**config.mk**
```make
export PLATFORM = ihp-sg13g2
export DESIGN_NAME = mux4_rr_arbiter_flat
export DESIGN_NICKNAME = d
export VERILOG_FILES = /design/src/rtl/mux4_rr_arbiter_if.sv /design/src/rtl/mux4_rr_arbiter.sv /design/src/flat_wrapper.sv
export SDC_FILE = /design/constraint.sdc
export NUM_CORES = 1
export LEC_CHECK = 0
export BUFFER_PORTS_ARGS = -buffer_cell sg13g2_buf_2
export CAP_MARGIN = 40
export CORE_AREA = 18 18 81 84
export CTS_CLUSTER_SIZE = 4
export DETAILED_ROUTE_END_ITERATION = 10
export DIE_AREA = 0 0 99 102
export HOLD_SLACK_MARGIN = 0.08
export PLACE_DENSITY = 0.82
export SLEW_MARGIN = 40
export SYNTH_ARGS = -nofsm -noshare
export SYNTH_HDL_FRONTEND = slang
export SYNTH_SLANG_ARGS = --single-unit
```
**constraint.sdc**
```tcl
create_clock -name clk -period 1.13 [get_ports clk]
set_input_delay 0.2825 -clock clk [delete_from_list [all_inputs] [get_ports clk]]
set_output_delay 0.2825 -clock clk [all_outputs]
set_load 0.01 [all_outputs]
```
**src/rtl/mux4_rr_arbiter_if.sv**
```systemverilog
// Requester/arbiter bundle for mux4_rr_arbiter: request vector in, registered grant and mux selects out.
`timescale 1ns/1ps
interface mux4_rr_arbiter_if #(
  parameter int unsigned CNT_W = 3
);
  logic [3:0]       req;
  logic [3:0]       gnt;
  logic             s0;
  logic             s1;
  logic             valid;
  logic [CNT_W-1:0] hold_cnt;

  modport master (
    output req,
    input  gnt, s0, s1, valid, hold_cnt
  );

  modport slave (
    input  req,
    output gnt, s0, s1, valid, hold_cnt
  );
endinterface

```
**src/rtl/mux4_rr_arbiter.sv**
```systemverilog
// Round-robin arbiter driving the selects of a shared 4-bit 4:1 mux, with MAX_HOLD grant bound.
// Optional: define MUX_ARB_FIXED_PRIO_EN to replace round-robin with fixed priority (req[0] highest).
`timescale 1ns/1ps
module mux4_rr_arbiter #(
  parameter int unsigned MAX_HOLD = 4,
  parameter int unsigned CNT_W    = 3
) (
  input  logic              clk,
  input  logic              rst_n,
  mux4_rr_arbiter_if.slave  bus
);

  typedef enum logic {IDLE, GRANT} state_t;

  state_t           state_q;
  logic [1:0]       owner_q;
  logic [3:0]       gnt_q;
  logic             valid_q;
  logic [CNT_W-1:0] hold_q;

  logic             pick_vld;
  logic [1:0]       pick_idx;
  logic             preempt_ok;

`ifdef MUX_ARB_FIXED_PRIO_EN
  logic [3:0] cand_req;

  // Lowest set index wins; while granted the owner is masked so only others are candidates.
  always_comb begin
    pick_vld = 1'b0;
    pick_idx = '0;
    cand_req = bus.req;
    if (state_q == GRANT) cand_req[owner_q] = 1'b0;
    for (int unsigned i = 0; i < 4; i++) begin
      if (!pick_vld && cand_req[i]) begin
        pick_vld = 1'b1;
        pick_idx = 2'(i);
      end
    end
    preempt_ok = pick_vld && (pick_idx < owner_q);
  end
`else
  logic [1:0] last_q;
  logic [1:0] base;
  logic [1:0] cand;

  // Scan starts after the owner while granted (owner excluded), after last when idle.
  always_comb begin
    pick_vld = 1'b0;
    pick_idx = '0;
    cand     = '0;
    base     = (state_q == GRANT) ? owner_q : last_q;
    for (int unsigned i = 1; i <= 4; i++) begin
      cand = base + 2'(i);
      if (!pick_vld && !((state_q == GRANT) && (cand == owner_q)) && bus.req[cand]) begin
        pick_vld = 1'b1;
        pick_idx = cand;
      end
    end
    preempt_ok = pick_vld;
  end
`endif

  // owner_q doubles as the select register, so it is left untouched on the way to IDLE.
  always_ff @(posedge clk or negedge rst_n) begin
    if (!rst_n) begin
      state_q <= IDLE;
      owner_q <= '0;
      gnt_q   <= '0;
      valid_q <= 1'b0;
      hold_q  <= '0;
`ifndef MUX_ARB_FIXED_PRIO_EN
      last_q  <= 2'd3;
`endif
    end else begin
      case (state_q)
        IDLE: begin
          if (pick_vld) begin
            state_q <= GRANT;
            owner_q <= pick_idx;
            gnt_q   <= 4'b0001 << pick_idx;
            valid_q <= 1'b1;
            hold_q  <= CNT_W'(1);
          end
        end
        GRANT: begin
          if (!bus.req[owner_q]) begin
`ifndef MUX_ARB_FIXED_PRIO_EN
            last_q <= owner_q;
`endif
            if (pick_vld) begin
              owner_q <= pick_idx;
              gnt_q   <= 4'b0001 << pick_idx;
              hold_q  <= CNT_W'(1);
            end else begin
              state_q <= IDLE;
              gnt_q   <= '0;
              valid_q <= 1'b0;
              hold_q  <= '0;
            end
          end else if (hold_q < CNT_W'(MAX_HOLD)) begin
            hold_q <= hold_q + CNT_W'(1);
          end else if (preempt_ok) begin
`ifndef MUX_ARB_FIXED_PRIO_EN
            last_q <= owner_q;
`endif
            owner_q <= pick_idx;
            gnt_q   <= 4'b0001 << pick_idx;
            hold_q  <= CNT_W'(1);
          end
        end
        default: state_q <= IDLE;
      endcase
    end
  end

  assign bus.gnt      = gnt_q;
  assign bus.s0       = owner_q[0];
  assign bus.s1       = owner_q[1];
  assign bus.valid    = valid_q;
  assign bus.hold_cnt = hold_q;

endmodule
```
**src/flat_wrapper.sv**
```systemverilog
// flat-port wrapper written by rule: the top's interface ports become plain ports
module mux4_rr_arbiter_flat 
#(
  parameter int unsigned MAX_HOLD = 4,
  parameter int unsigned CNT_W    = 3
)
  (clk, rst_n, bus_req, bus_gnt, bus_s0, bus_s1, bus_valid, bus_hold_cnt);
  mux4_rr_arbiter_if #(.CNT_W(CNT_W)) bus_i ();
  input  logic clk;
  input  logic rst_n;
  input wire logic [$bits(bus_i.req)-1:0] bus_req;
  output wire logic [$bits(bus_i.gnt)-1:0] bus_gnt;
  output wire logic [$bits(bus_i.s0)-1:0] bus_s0;
  output wire logic [$bits(bus_i.s1)-1:0] bus_s1;
  output wire logic [$bits(bus_i.valid)-1:0] bus_valid;
  output wire logic [$bits(bus_i.hold_cnt)-1:0] bus_hold_cnt;
  assign bus_i.req = bus_req;
  assign bus_gnt = bus_i.gnt;
  assign bus_s0 = bus_i.s0;
  assign bus_s1 = bus_i.s1;
  assign bus_valid = bus_i.valid;
  assign bus_hold_cnt = bus_i.hold_cnt;
  mux4_rr_arbiter #(.MAX_HOLD(MAX_HOLD), .CNT_W(CNT_W)) u_core (.clk(clk), .rst_n(rst_n), .bus(bus_i));
endmodule
```
==> implementation parameters, run 1 <==
Parameter                              Value

Routing
  Drt pass-1 iters ... 4
  Remaining number of nets flagged by the antenna check after routing ... 0
  Routed wire per std cell ... 22.4 microns
  Number of vias in the routed layout ... 1,450
  Average via count per standard cell ... 6.33
  DRC ... 0
  Detailed Route WL ... 5140 microns
  Iteration-0 DRC count of the detailed router ... 177

Floorplan
  I/O pin cnt ... 16
  Initial cell density of the core ... 49.4%
  Total number of tap cells ... 0
  Die extent in x ... 99 microns
  Core footprint ... 0.00401 sq mm
  Chip height ... 102 microns
  Die Footprint ... 0.0101 sq mm
  FP Rows ... 17

STA
  Worst path setup slack after routing ... -0.167 ns
  Max-fanout violation count ... 0
  Max-slew violation total from the final report ... 0
  Least-Margin Pin Slew ... 0.214 ns
  Final setup violating endpoints ... 13
  Clock skew ... 0.00348 ns
  Final critical-path required period ... 1.30 ns
  Relative max-transition margin ... 91.5%
  Upper clock frequency limit ... 0.771 GHz
  Setup repair after global routing missed its margin ... yes
  Post-route clock period utilization ... 115%
  Number of hold violations in the final report ... 0

Setup path
  Type of the setup path with the least slack ... flop to flop
  Chain of cells forming the critical path ... buf_8 > and2_1 > buf_2 > nor4_2 > buf_1 > nor2_2 > nor3_2 > buf_8 > o21ai_1 > o21ai_1
  Cell class contributing the biggest share of worst-path delay ... buffers and inverters
  Critical path's slowest cell ... dfrbpq_2
  Buffers and inverters on the worst path ... 4
  Data required time of the worst path ... 1.19 ns
  Longest individual stage delay on the worst path ... 0.23 ns
  Data arrival, critical path ... 1.36 ns
  Startpoint type of the worst setup path ... flop
  Kind of end point of the critical path ... flop
  Maximum fanout along the worst path ... 7

Yosys
  Post-synthesis sequential area ratio ... 32.1%
  Synth warn ... 1
  Mean post-synth cell area ... 13.7 sq um
  Gate count of the mapped netlist ... 145
  Cell area after synthesis ... 0.00198 sq mm
  Post-synth top area cell ... dfrbpq_1
  Total nets after synthesis ... 151
  #FFs+latches synth ... 13
  Synth unique cells ... 29
  Top area cells in the synthesized netlist ... dfrbpq_1 (32%), o21ai_1 (13%), and3_1 (4.5%)
  Post-synth top area share ... 32.1%

GRT
  Antenna violations before repair ... 0
  Number of global-route vias before repair ... 1,401
  First-pass GRT wire length ... 8590 microns
  Metal4 Use GR ... 0.658%
  GR Util Metal2 ... 21.1%
  All-layer global routing usage ... 7.63%
  Top Usage Layer GRT ... Metal2
  Maximum number of pins on one net before global-route repair ... 9
  Global routing Metal3 resource utilization ... 10.0%
  Overall overflow remaining after global route ... 0

Placed design
  Placement Cell Area ... 0.00253 sq mm
  Gp weighted congestion ... 0.474
  Port Buffer Count ... 15
  Detailed Place HPWL ... 4000 microns

Job
  Max Cap Violations ... 0

Clock network
  Clock-pin slew on the worst setup and hold paths ... 0.08 ns
  Number of buffers created by CTS ... 3
  Clock tree from TritonCTS ... built
  Maximum level of the CTS H-tree ... 1
  CTS sink cnt ... 13
  Maximum buffer depth of the clock tree ... 2
  Clock root buffer ... buf_2
  Clock latency reported for the late side of the worst-skew pair ... 0.18 ns
  Number of buffers inserted for hold repair after clock tree synthesis ... 0

Cells and area
  Diodes inserted ... 0
  Design Area, Final ... 0.00271 sq mm
  Synth-to-layout area growth ... 36.8%
  Fraction of final layout cells with drive strength greater than 1 ... 24.9%
  Net total in the final layout ... 236

Run status
  Result of the run ... finished with violations
  Violated checks ... negative setup slack

Worst hold path
  Type of the most critical hold path ... input pin to async pin

Pwr
  IR Drop Worst-Case VDD ... 15.3 mV
  Power per cell area ... 1120 mW/mm^2
  Total power of the final layout ... 0.00304 W
  Leakage power of the design ... 99.1 nW
[cell families (layout without fill, tap and decap cells)]
group	after synthesis	count (layout)	synth area share, %
AOI/OAI and AO/OA	43	43	21.1
xor gates and xnor gates	1	1	0.733
buffers and inverters	14	98	7.05
DFF	13	13	32.1
muxes	4	4	4.67
and+or+nand+nor	70	70	34.3
[registers in the layout (all words and copies together), names as in the netlist]
signal,flops
u_core.owner_q,2
u_core.last_q,2
u_core.state_q,1
u_core.bus.gnt,4
u_core.bus.hold_cnt,3
u_core.bus.valid,1
[stage by stage]
step | setup slack (ns) | hold slack [ns] | util [%] | setup TNS, ns | instances
global route | -0.268 | 0.325 | 67.6 | -2.99 | 229
detailed placement | -0.209 | 0.313 | 63.2 | -2.06 | 218
global placement | -0.177 | 0.306 | 63.2 | -1.82 | 218
finish | -0.167 | 0.335 | 67.6 | -1.78 | 229
CTS | -0.134 | 0.334 | 66.9 | -1.38 | 228
floorplan | -0.0601 | 0.312 | - | -0.515 | 145
[synth_stat cells]
| cell type | count |
|---|---|
| a21o_1 | 3 |
| a21oi_1 | 7 |
| a221oi_1 | 2 |
| a22oi_1 | 3 |
| and2_1 | 9 |
| and3_1 | 7 |
| buf_2 | 2 |
| buf_8 | 3 |
| dfrbpq_1 | 13 |
| inv_1 | 8 |
| inv_2 | 1 |
| mux2_1 | 3 |
| mux4_1 | 1 |
| nand2_1 | 7 |
| nand2_2 | 1 |
| nand2b_1 | 2 |
| nand2b_2 | 1 |
| nand3_1 | 9 |
| nand4_1 | 4 |
| nor2_1 | 9 |
| nor2b_1 | 1 |
| nor2b_2 | 2 |
| nor3_1 | 9 |
| nor3_2 | 1 |
| nor4_1 | 4 |
| nor4_2 | 1 |
| o21ai_1 | 28 |
| or2_1 | 3 |
| xor2_1 | 1 |
[layout make-up]
cell class / instances / area (sq um)
clock buffer: 3 / 27.2
clock inverter: 1 / 5.44
fill: 205 / 1300
inverter: 9 / 50.8
multi-input combinational: 118 / 1280
sequential: 13 / 642
timing repair buffer: 85 / 704
[power breakdown]
group	internal, W	switching [W]	total (W)
clock network	0.0000565	0.000107	0.000164
registers	0.000891	0.000123	0.00101
logic	0.000873	0.000986	0.00186
total	0.00182	0.00122	0.00304
[layer usage]
metal	vias up	share of wire [%]	routed length (microns)
Metal3	84	40	2080
Metal4	0	9.5	486
Metal1	707	-	-
Metal5	-	0	0
Metal2	659	50	2570
[path summary, 6_finish.rpt]
kind	from	endpoint	slack (ns)	depth (start not counted)
worst max-delay path	u_core.state_q$_DFF_PN0_	u_core.bus.gnt[1]$_DFFE_PN0P_	-0.17	10
worst min register to register	u_core.bus.valid$_DFFE_PN0P_	u_core.bus.valid$_DFFE_PN0P_	0.38	2
worst min-delay path	rst_n	u_core.owner_q[0]$_DFFE_PN0P_	0.33	1
max in group asynchronous	rst_n	u_core.bus.hold_cnt[1]$_DFF_PN0_	0.51	2
min in group clk	u_core.bus.valid$_DFFE_PN0P_	u_core.bus.valid$_DFFE_PN0P_	0.38	2
worst max register to register	u_core.state_q$_DFF_PN0_	u_core.bus.gnt[1]$_DFFE_PN0P_	-0.17	10
[cell usage in the layout (no fill, tap or decap)]
| cell | instances |
|---|---|
| a21o_1 | 3 |
| a21oi_1 | 5 |
| a21oi_2 | 2 |
| a221oi_1 | 2 |
| a22oi_1 | 3 |
| and2_1 | 9 |
| and3_1 | 7 |
| buf_1 | 53 |
| buf_2 | 33 |
| buf_8 | 2 |
| dfrbpq_1 | 10 |
| dfrbpq_2 | 3 |
| inv_1 | 9 |
| inv_2 | 1 |
| mux2_1 | 3 |
| mux4_1 | 1 |
| nand2_1 | 6 |
| nand2_2 | 2 |
| nand2b_1 | 2 |
| nand2b_2 | 1 |
| nand3_1 | 9 |
| nand4_1 | 4 |
| nor2_1 | 6 |
| nor2_2 | 3 |
| nor2b_1 | 1 |
| nor2b_2 | 2 |
| nor3_1 | 5 |
| nor3_2 | 5 |
| nor4_1 | 2 |
| nor4_2 | 3 |
| o21ai_1 | 28 |
| or2_1 | 3 |
| xor2_1 | 1 |
[what timing repair did]
action,in CTS,in global routing
endpoints found under the setup margin,13,13
resized for setup,12,3
pin swaps,17,10
setup buffers,6,1
cloned,0,0
No activity file was read; power rests on OpenSTA's default activity.
==> run 2, diff against run 1 <==
--- a/config.mk
+++ b/config.mk
@@ -5,6 +5,7 @@
 export SDC_FILE = /design/constraint.sdc
 export NUM_CORES = 1
 export LEC_CHECK = 0
+export ABC_AREA = 1
 export BUFFER_PORTS_ARGS = -buffer_cell sg13g2_buf_2
 export CAP_MARGIN = 40
 export CORE_AREA = 18 18 81 84
@@ -12,7 +13,8 @@
 export DETAILED_ROUTE_END_ITERATION = 10
 export DIE_AREA = 0 0 99 102
 export HOLD_SLACK_MARGIN = 0.08
-export PLACE_DENSITY = 0.82
+export PLACE_DENSITY = 0.71
+export SKIP_CTS_REPAIR_TIMING = 1
 export SLEW_MARGIN = 40
 export SYNTH_ARGS = -nofsm -noshare
 export SYNTH_HDL_FRONTEND = slang
==> run 2 against run 1 <==
  * The run still ends with negative setup slack unresolved
  * Setup slack worse by 0.017 ns
  * Critical path depth grew 3
  * Cell count is 17% lower
  * First-iteration DRC count is 82% lower
  * Clock skew down 0.00060 ns
  * Critical path type unchanged
  * Largest cell class unchanged
==> implementation parameters, run 2 <==
Parameter                              Value

Clock network
  Number of buffers created by CTS ... 3
  Clock-pin slew on the worst setup and hold paths ... 0.08 ns
  Clock root buffer ... buf_2
  Maximum buffer depth of the clock tree ... 2
  Clock latency reported for the late side of the worst-skew pair ... 0.17 ns
  Clock tree from TritonCTS ... built
  Maximum level of the CTS H-tree ... 1
  CTS sink cnt ... 13

Setup path
  Kind of end point of the critical path ... flop
  Startpoint type of the worst setup path ... flop
  Type of the setup path with the least slack ... flop to flop
  Reg-to-reg endpoint ... u_core.bus.gnt[3]$_DFFE_PN0P_
  Maximum fanout along the worst path ... 6
  R2r worst-path depth ... 13
  Data required time of the worst path ... 1.19 ns
  Launching point of the worst reg2reg path ... u_core.state_q$_DFF_PN0_
  CP startpoint ... u_core.state_q$_DFF_PN0_
  Register-to-Register Setup Slack ... -0.18 ns
  Critical path capture point ... u_core.bus.gnt[3]$_DFFE_PN0P_
  Data arrival, critical path ... 1.38 ns

Cells and area
  Net total in the final layout ... 196
  Design Area, Final ... 0.00223 sq mm
  Leading cell types in the layout, fill and taps excluded ... buf_1 (33), nand2_1 (24), buf_2 (24)
  Most common cell after layout, fill and taps aside ... buf_1
  Synth-to-layout area growth ... 38.4%
  Fraction of final layout cells with drive strength greater than 1 ... 39.7%
  Number of flip-flops in the largest register ... 4
  Diodes inserted ... 0

STA
  Upper clock frequency limit ... 0.761 GHz
  Number of hold violations in the final report ... 0
  Final setup violating endpoints ... 13
  Max-fanout violation count ... 0
  Least-Margin Pin Slew ... 0.164 ns
  Relative max-transition margin ... 93.5%
  Worst path setup slack after routing ... -0.183 ns
  Max-slew violation total from the final report ... 0
  Post-route clock period utilization ... 116%
  Clock skew ... 0.00288 ns
  Setup repair after global routing missed its margin ... yes
  Final critical-path required period ... 1.31 ns

Routing
  Remaining number of nets flagged by the antenna check after routing ... 0
  DRC ... 0
  Detailed Route WL ... 3430 microns
  Average via count per standard cell ... 5.19
  Routed wire per std cell ... 18.1 microns
  Number of vias in the routed layout ... 980
  Iteration-0 DRC count of the detailed router ... 31
  Drt pass-1 iters ... 4

Floorplan
  FP Rows ... 17
  Core footprint ... 0.00401 sq mm
  Total number of tap cells ... 0
  I/O pin cnt ... 16
  Chip height ... 102 microns
  Initial cell density of the core ... 40.1%
  Die Footprint ... 0.0101 sq mm
  Die extent in x ... 99 microns

Yosys
  Synth unique cells ... 19
  Most used flip-flop cell after synthesis ... dfrbpq_1
  Post-synth top area cell ... dfrbpq_1
  Mean post-synth cell area ... 12.4 sq um
  Leading cell type by number of instances after synthesis ... nand2_1
  Cell area after synthesis ... 0.00161 sq mm
  Synth warn ... 1
  Top area cells in the synthesized netlist ... dfrbpq_1 (40%), nand2_1 (17%), nand2_2 (6.1%)
  Gate count of the mapped netlist ... 130
  Post-synth top area share ... 39.6%
  #FFs+latches synth ... 13
  Post-synthesis sequential area ratio ... 39.6%
  Top post-synthesis cells by count ... nand2_1 (38), inv_1 (14), dfrbpq_1 (13)
  Total nets after synthesis ... 136

Placed design
  Worst setup slack after placement ... -0.165 ns
  Placement Cell Area ... 0.00198 sq mm
  Gp weighted congestion ... 0.464
  Port Buffer Count ... 15
  Detailed Place HPWL ... 2560 microns

Run status
  Violated checks ... negative setup slack
  Result of the run ... finished with violations

Worst hold path
  Type of the most critical hold path ... flop to flop

GRT
  Number of global-route vias before repair ... 957
  All-layer global routing usage ... 4.71%
  Maximum number of pins on one net before global-route repair ... 9
  Antenna violations before repair ... 0
  First-pass GRT wire length ... 5320 microns
  Overall overflow remaining after global route ... 0

Job
  Max Cap Violations ... 0
## run 2: cell count changes after synthesis, sizes merged, moves of 4 or more
cell | before | now
nor2 | 9 | 16
buf | 5 | 0
nor4 | 5 | 1
o21ai | 28 | 7
and2 | 9 | 0
inv | 9 | 16
nand2 | 8 | 47
nand4 | 4 | 0
and3 | 7 | 0
nor3 | 10 | 2
## run 2: layer usage
layer	GRT usage [%]	wire length [microns]	vias up
Metal1	-	-	541
Metal2	12.3	1940	421
Metal3	6.99	1340	18
Metal4	0.0940	146	0
Metal5	0	0	-
## run 2: logic make-up after synthesis
group	Yosys count	synth area share (%)
AOI/OAI and AO/OA	15	8.57
xor gates and xnor gates	3	2.71
buffers and inverters	16	5.86
DFF	13	39.6
and+or+nand+nor	83	43.3
## run 2: how the worst min path moves through the flow
stage	start	endpoint	slack (ns)	depth (start not counted)
after floorplan	u_core.last_q[1]$_DFFE_PN1P_	u_core.last_q[1]$_DFFE_PN1P_	0.29	2
after global placement	u_core.bus.gnt[2]$_DFFE_PN0P_	u_core.bus.gnt[2]$_DFFE_PN0P_	0.28	2
after detailed placement	u_core.bus.gnt[1]$_DFFE_PN0P_	u_core.bus.gnt[1]$_DFFE_PN0P_	0.29	2
after CTS	u_core.bus.gnt[0]$_DFFE_PN0P_	u_core.bus.gnt[0]$_DFFE_PN0P_	0.31	2
after global routing	rst_n	u_core.bus.hold_cnt[1]$_DFF_PN0_	0.32	1
final	u_core.bus.gnt[3]$_DFFE_PN0P_	u_core.bus.gnt[3]$_DFFE_PN0P_	0.31	2
## run 2: critical path, cell delays in order, from the launching register on
cell      delay [ns]
dfrbpq_2        0.25
inv_4           0.04
nand2_2         0.04
buf_2           0.08
nand3_1         0.10
nand3_1         0.09
nand2_2         0.08
nor2_2          0.11
nand2_2         0.10
nand2_2         0.07
inv_4           0.04
nor2_2          0.11
nand2_1         0.07
nand2_1         0.04
## run 2: final cells by class
cell class                      instances  area, sq um
Timing Repair Buffer                   55          445
Fill cell                             249         1780
Clock buffer                            3         27.2
Inverter                               16          102
Sequential cell                        13          640
Clock inverter                          1         5.44
Multi-Input combinational cell        101         1010
## run 2: metrics by stage
stage | instances | TNS [ns] | util [%] | hold WS (ns)
3_3_place_gp | 174 | -1.00 | 49.3 | 0.284
5_1_grt | 189 | -2.83 | 55.6 | 0.316
6_report | 189 | -1.62 | 55.6 | 0.307
3_5_place_dp | 174 | -1.63 | 49.3 | 0.290
2_1_floorplan | 130 | -0.0776 | - | 0.293
4_1_cts | 178 | -1.84 | 50.1 | 0.313
Power of run 2 is not shown: default switching activity piles up to over one toggle a cycle in this logic, so the estimate is an artifact.
==> run 3, diff against run 2 <==
==> constraint.sdc (replaced) <==
create_clock -name clk -period 1.13 [get_ports clk]
set_input_delay 0.226 -clock clk [delete_from_list [all_inputs] [get_ports clk]]
set_output_delay 0.226 -clock clk [all_outputs]
set_load 0.01 [all_outputs]
==> run 3 against run 2 <==
  * The run still ends with negative setup slack unresolved
  * Setup slack got worse by 0.018 ns
  * First-iteration DRC count rose to 2.7 times the previous value
  * Via count grew 3.5%
  * Sequential share of layout area increased by 0.19 points
  * Highest routed layer unchanged
==> implementation parameters, run 3 (synthesis gave the netlist of run 2 again) <==
Parameter                              Value

Routing
  Total routed wire length on the Metal2 layer ... 1990 microns
  Iteration-0 DRC count of the detailed router ... 84
  Detailed Route WL ... 3420 microns
  Routed wire per std cell ... 17.8 microns
  Drt pass-1 iters ... 4
  Number of vias in the routed layout ... 1,014
  Average via count per standard cell ... 5.28
  Amount of wire on Metal4 after detailed routing ... 74 microns
  Remaining number of nets flagged by the antenna check after routing ... 0
  Metal3 wire length ... 1350 microns
  DRC ... 0

Cells and area
  Most common cell after layout, fill and taps aside ... buf_1
  Fraction of final layout cells with drive strength greater than 1 ... 35.4%
  Net total in the final layout ... 199
  Diodes inserted ... 0
  Synth-to-layout area growth ... 37.5%
  Design Area, Final ... 0.00221 sq mm
  Number of flip-flops in the largest register ... 4
  Leading cell types in the layout, fill and taps excluded ... buf_1 (40), nand2_1 (24), nand2_2 (23)
  Number of standard cells in the final layout excluding fillers ... 192

Placed design
  Detailed Place HPWL ... 2640 microns
  Port Buffer Count ... 15
  Gp weighted congestion ... 0.464
  Placed Cells incl. Taps ... 175
  Placement Cell Area ... 0.00197 sq mm

GRT
  All-layer global routing usage ... 4.66%
  Maximum number of pins on one net before global-route repair ... 9
  Overall overflow remaining after global route ... 0
  Number of global-route vias before repair ... 971
  Antenna violations before repair ... 0
  First-pass GRT wire length ... 5440 microns

STA
  Worst path setup slack after routing ... -0.201 ns
  Post-route clock period utilization ... 118%
  Number of hold violations in the final report ... 0
  Relative max-transition margin ... 90.4%
  Upper clock frequency limit ... 0.751 GHz
  Final setup violating endpoints ... 13
  Max-slew violation total from the final report ... 0
  Least-Margin Pin Slew ... 0.240 ns
  Clock skew ... 0.00346 ns
  Worst hold slack ... 0.271 ns
  Accumulated negative setup slack ... -1.98 ns
  Max-fanout violation count ... 0
  Final critical-path required period ... 1.33 ns
  Setup repair after global routing missed its margin ... yes

Floorplan
  Chip height ... 102 microns
  Die extent in x ... 99 microns
  FP Rows ... 17
  I/O pin cnt ... 16
  Total number of tap cells ... 0
  Initial cell density of the core ... 40.1%
  Die Footprint ... 0.0101 sq mm
  Core footprint ... 0.00401 sq mm

Setup path
  Reg-to-reg endpoint ... u_core.bus.hold_cnt[0]$_DFF_PN0_
  Kind of end point of the critical path ... flop
  Most Frequent Cell on Critical Path ... nand2_2
  Launching point of the worst reg2reg path ... u_core.state_q$_DFF_PN0_
  Logic depth of the worst path, buffers included ... 15
  Chain of cells forming the critical path ... inv_4 > nand2_2 > nand2_2 > buf_1 > nand2_2 > nand3_1 > nand2_2 > nor2_2 > nand2_2 > buf_2 > buf_1 > inv_2 > nand2_2 > nand2_1 > a22oi_1
  Cell class contributing the biggest share of worst-path delay ... simple AND/OR/NAND/NOR gates
  Critical path capture point ... u_core.bus.hold_cnt[0]$_DFF_PN0_
  CP startpoint ... u_core.state_q$_DFF_PN0_
  Data arrival, critical path ... 1.39 ns
  R2r worst-path depth ... 15
  Critical path's slowest cell ... dfrbpq_2
  Buffers and inverters on the worst path ... 5
  Maximum fanout along the worst path ... 7
  Data required time of the worst path ... 1.19 ns
  Type of the setup path with the least slack ... flop to flop
  Register-to-Register Setup Slack ... -0.20 ns
  Longest individual stage delay on the worst path ... 0.23 ns
  Startpoint type of the worst setup path ... flop

Clock network
  Clock tree from TritonCTS ... built
  Maximum level of the CTS H-tree ... 1
  Clock-pin slew on the worst setup and hold paths ... 0.08 ns
  Maximum buffer depth of the clock tree ... 2
  Number of buffers created by CTS ... 3
  CTS sink cnt ... 13
  Clock root buffer ... buf_2
  Clock latency reported for the late side of the worst-skew pair ... 0.17 ns

Run status
  Result of the run ... finished with violations
  Violated checks ... negative setup slack

Job
  Max Cap Violations ... 0

Worst hold path
  Type of the most critical hold path ... input pin to async pin
==> run 3: changes by cell type in the layout (fill, tap and decap cells not counted) <==
cell / change
nor2_1: -1
a21oi_1: +2
buf_1: +7
inv_2: +1
nor2b_1: +2
buf_4: -1
nor4_1: +1
nor2b_2: -2
a21oi_2: -2
nor4_2: -1
inv_1: -1
nor2_2: +1
buf_2: -3
==> run 3: how the worst min path moves through the flow <==
| stage | startpoint | end | cells past startpoint |
|---|---|---|---|
| 4_1_cts | rst_n | u_core.bus.hold_cnt[1]$_DFF_PN0_ | 1 |
| 3_3_place_gp | u_core.bus.gnt[3]$_DFFE_PN0P_ | u_core.bus.gnt[3]$_DFFE_PN0P_ | 2 |
| 3_5_place_dp | u_core.bus.gnt[2]$_DFFE_PN0P_ | u_core.bus.gnt[2]$_DFFE_PN0P_ | 2 |
| 6_report | rst_n | u_core.bus.hold_cnt[1]$_DFF_PN0_ | 1 |
| 5_1_grt | rst_n | u_core.bus.hold_cnt[1]$_DFF_PN0_ | 1 |
| 2_1_floorplan | u_core.last_q[1]$_DFFE_PN1P_ | u_core.last_q[1]$_DFFE_PN1P_ | 2 |
==> run 3: stage by stage <==
step	util (%)	setup slack [ns]
6_report	55.2	-0.201
5_1_grt	55.2	-0.308
4_1_cts	50.0	-0.203
3_5_place_dp	49.2	-0.175
3_3_place_gp	49.2	-0.111
2_1_floorplan	-	-0.0194
==> run 3: worst reg2reg max path, stage delays in order (launching register included) <==
cell	delay (ns)
dfrbpq_2	0.23
inv_4	0.04
nand2_2	0.06
nand2_2	0.08
buf_1	0.09
nand2_2	0.04
nand3_1	0.05
nand2_2	0.08
nor2_2	0.12
nand2_2	0.09
buf_2	0.10
buf_1	0.08
inv_2	0.04
nand2_2	0.05
nand2_1	0.04
a22oi_1	0.05
==> run 3: final cells by class <==
type                       count  area [sq um]
fill                         250          1800
clock inverter                 1          5.44
clock buffer                   3          27.2
inverter                      16           103
multi-input combinational    101           983
timing repair buffer          58           454
sequential                    13           640
==> run 3: routing by layer <==
layer / part of all wire (%) / global-route usage, %
Metal2: 58 / 12.2
Metal3: 39 / 6.99
Metal4: 2.2 / 0
Metal5: 0 / 0
Power of run 3 is left out for the same reason.
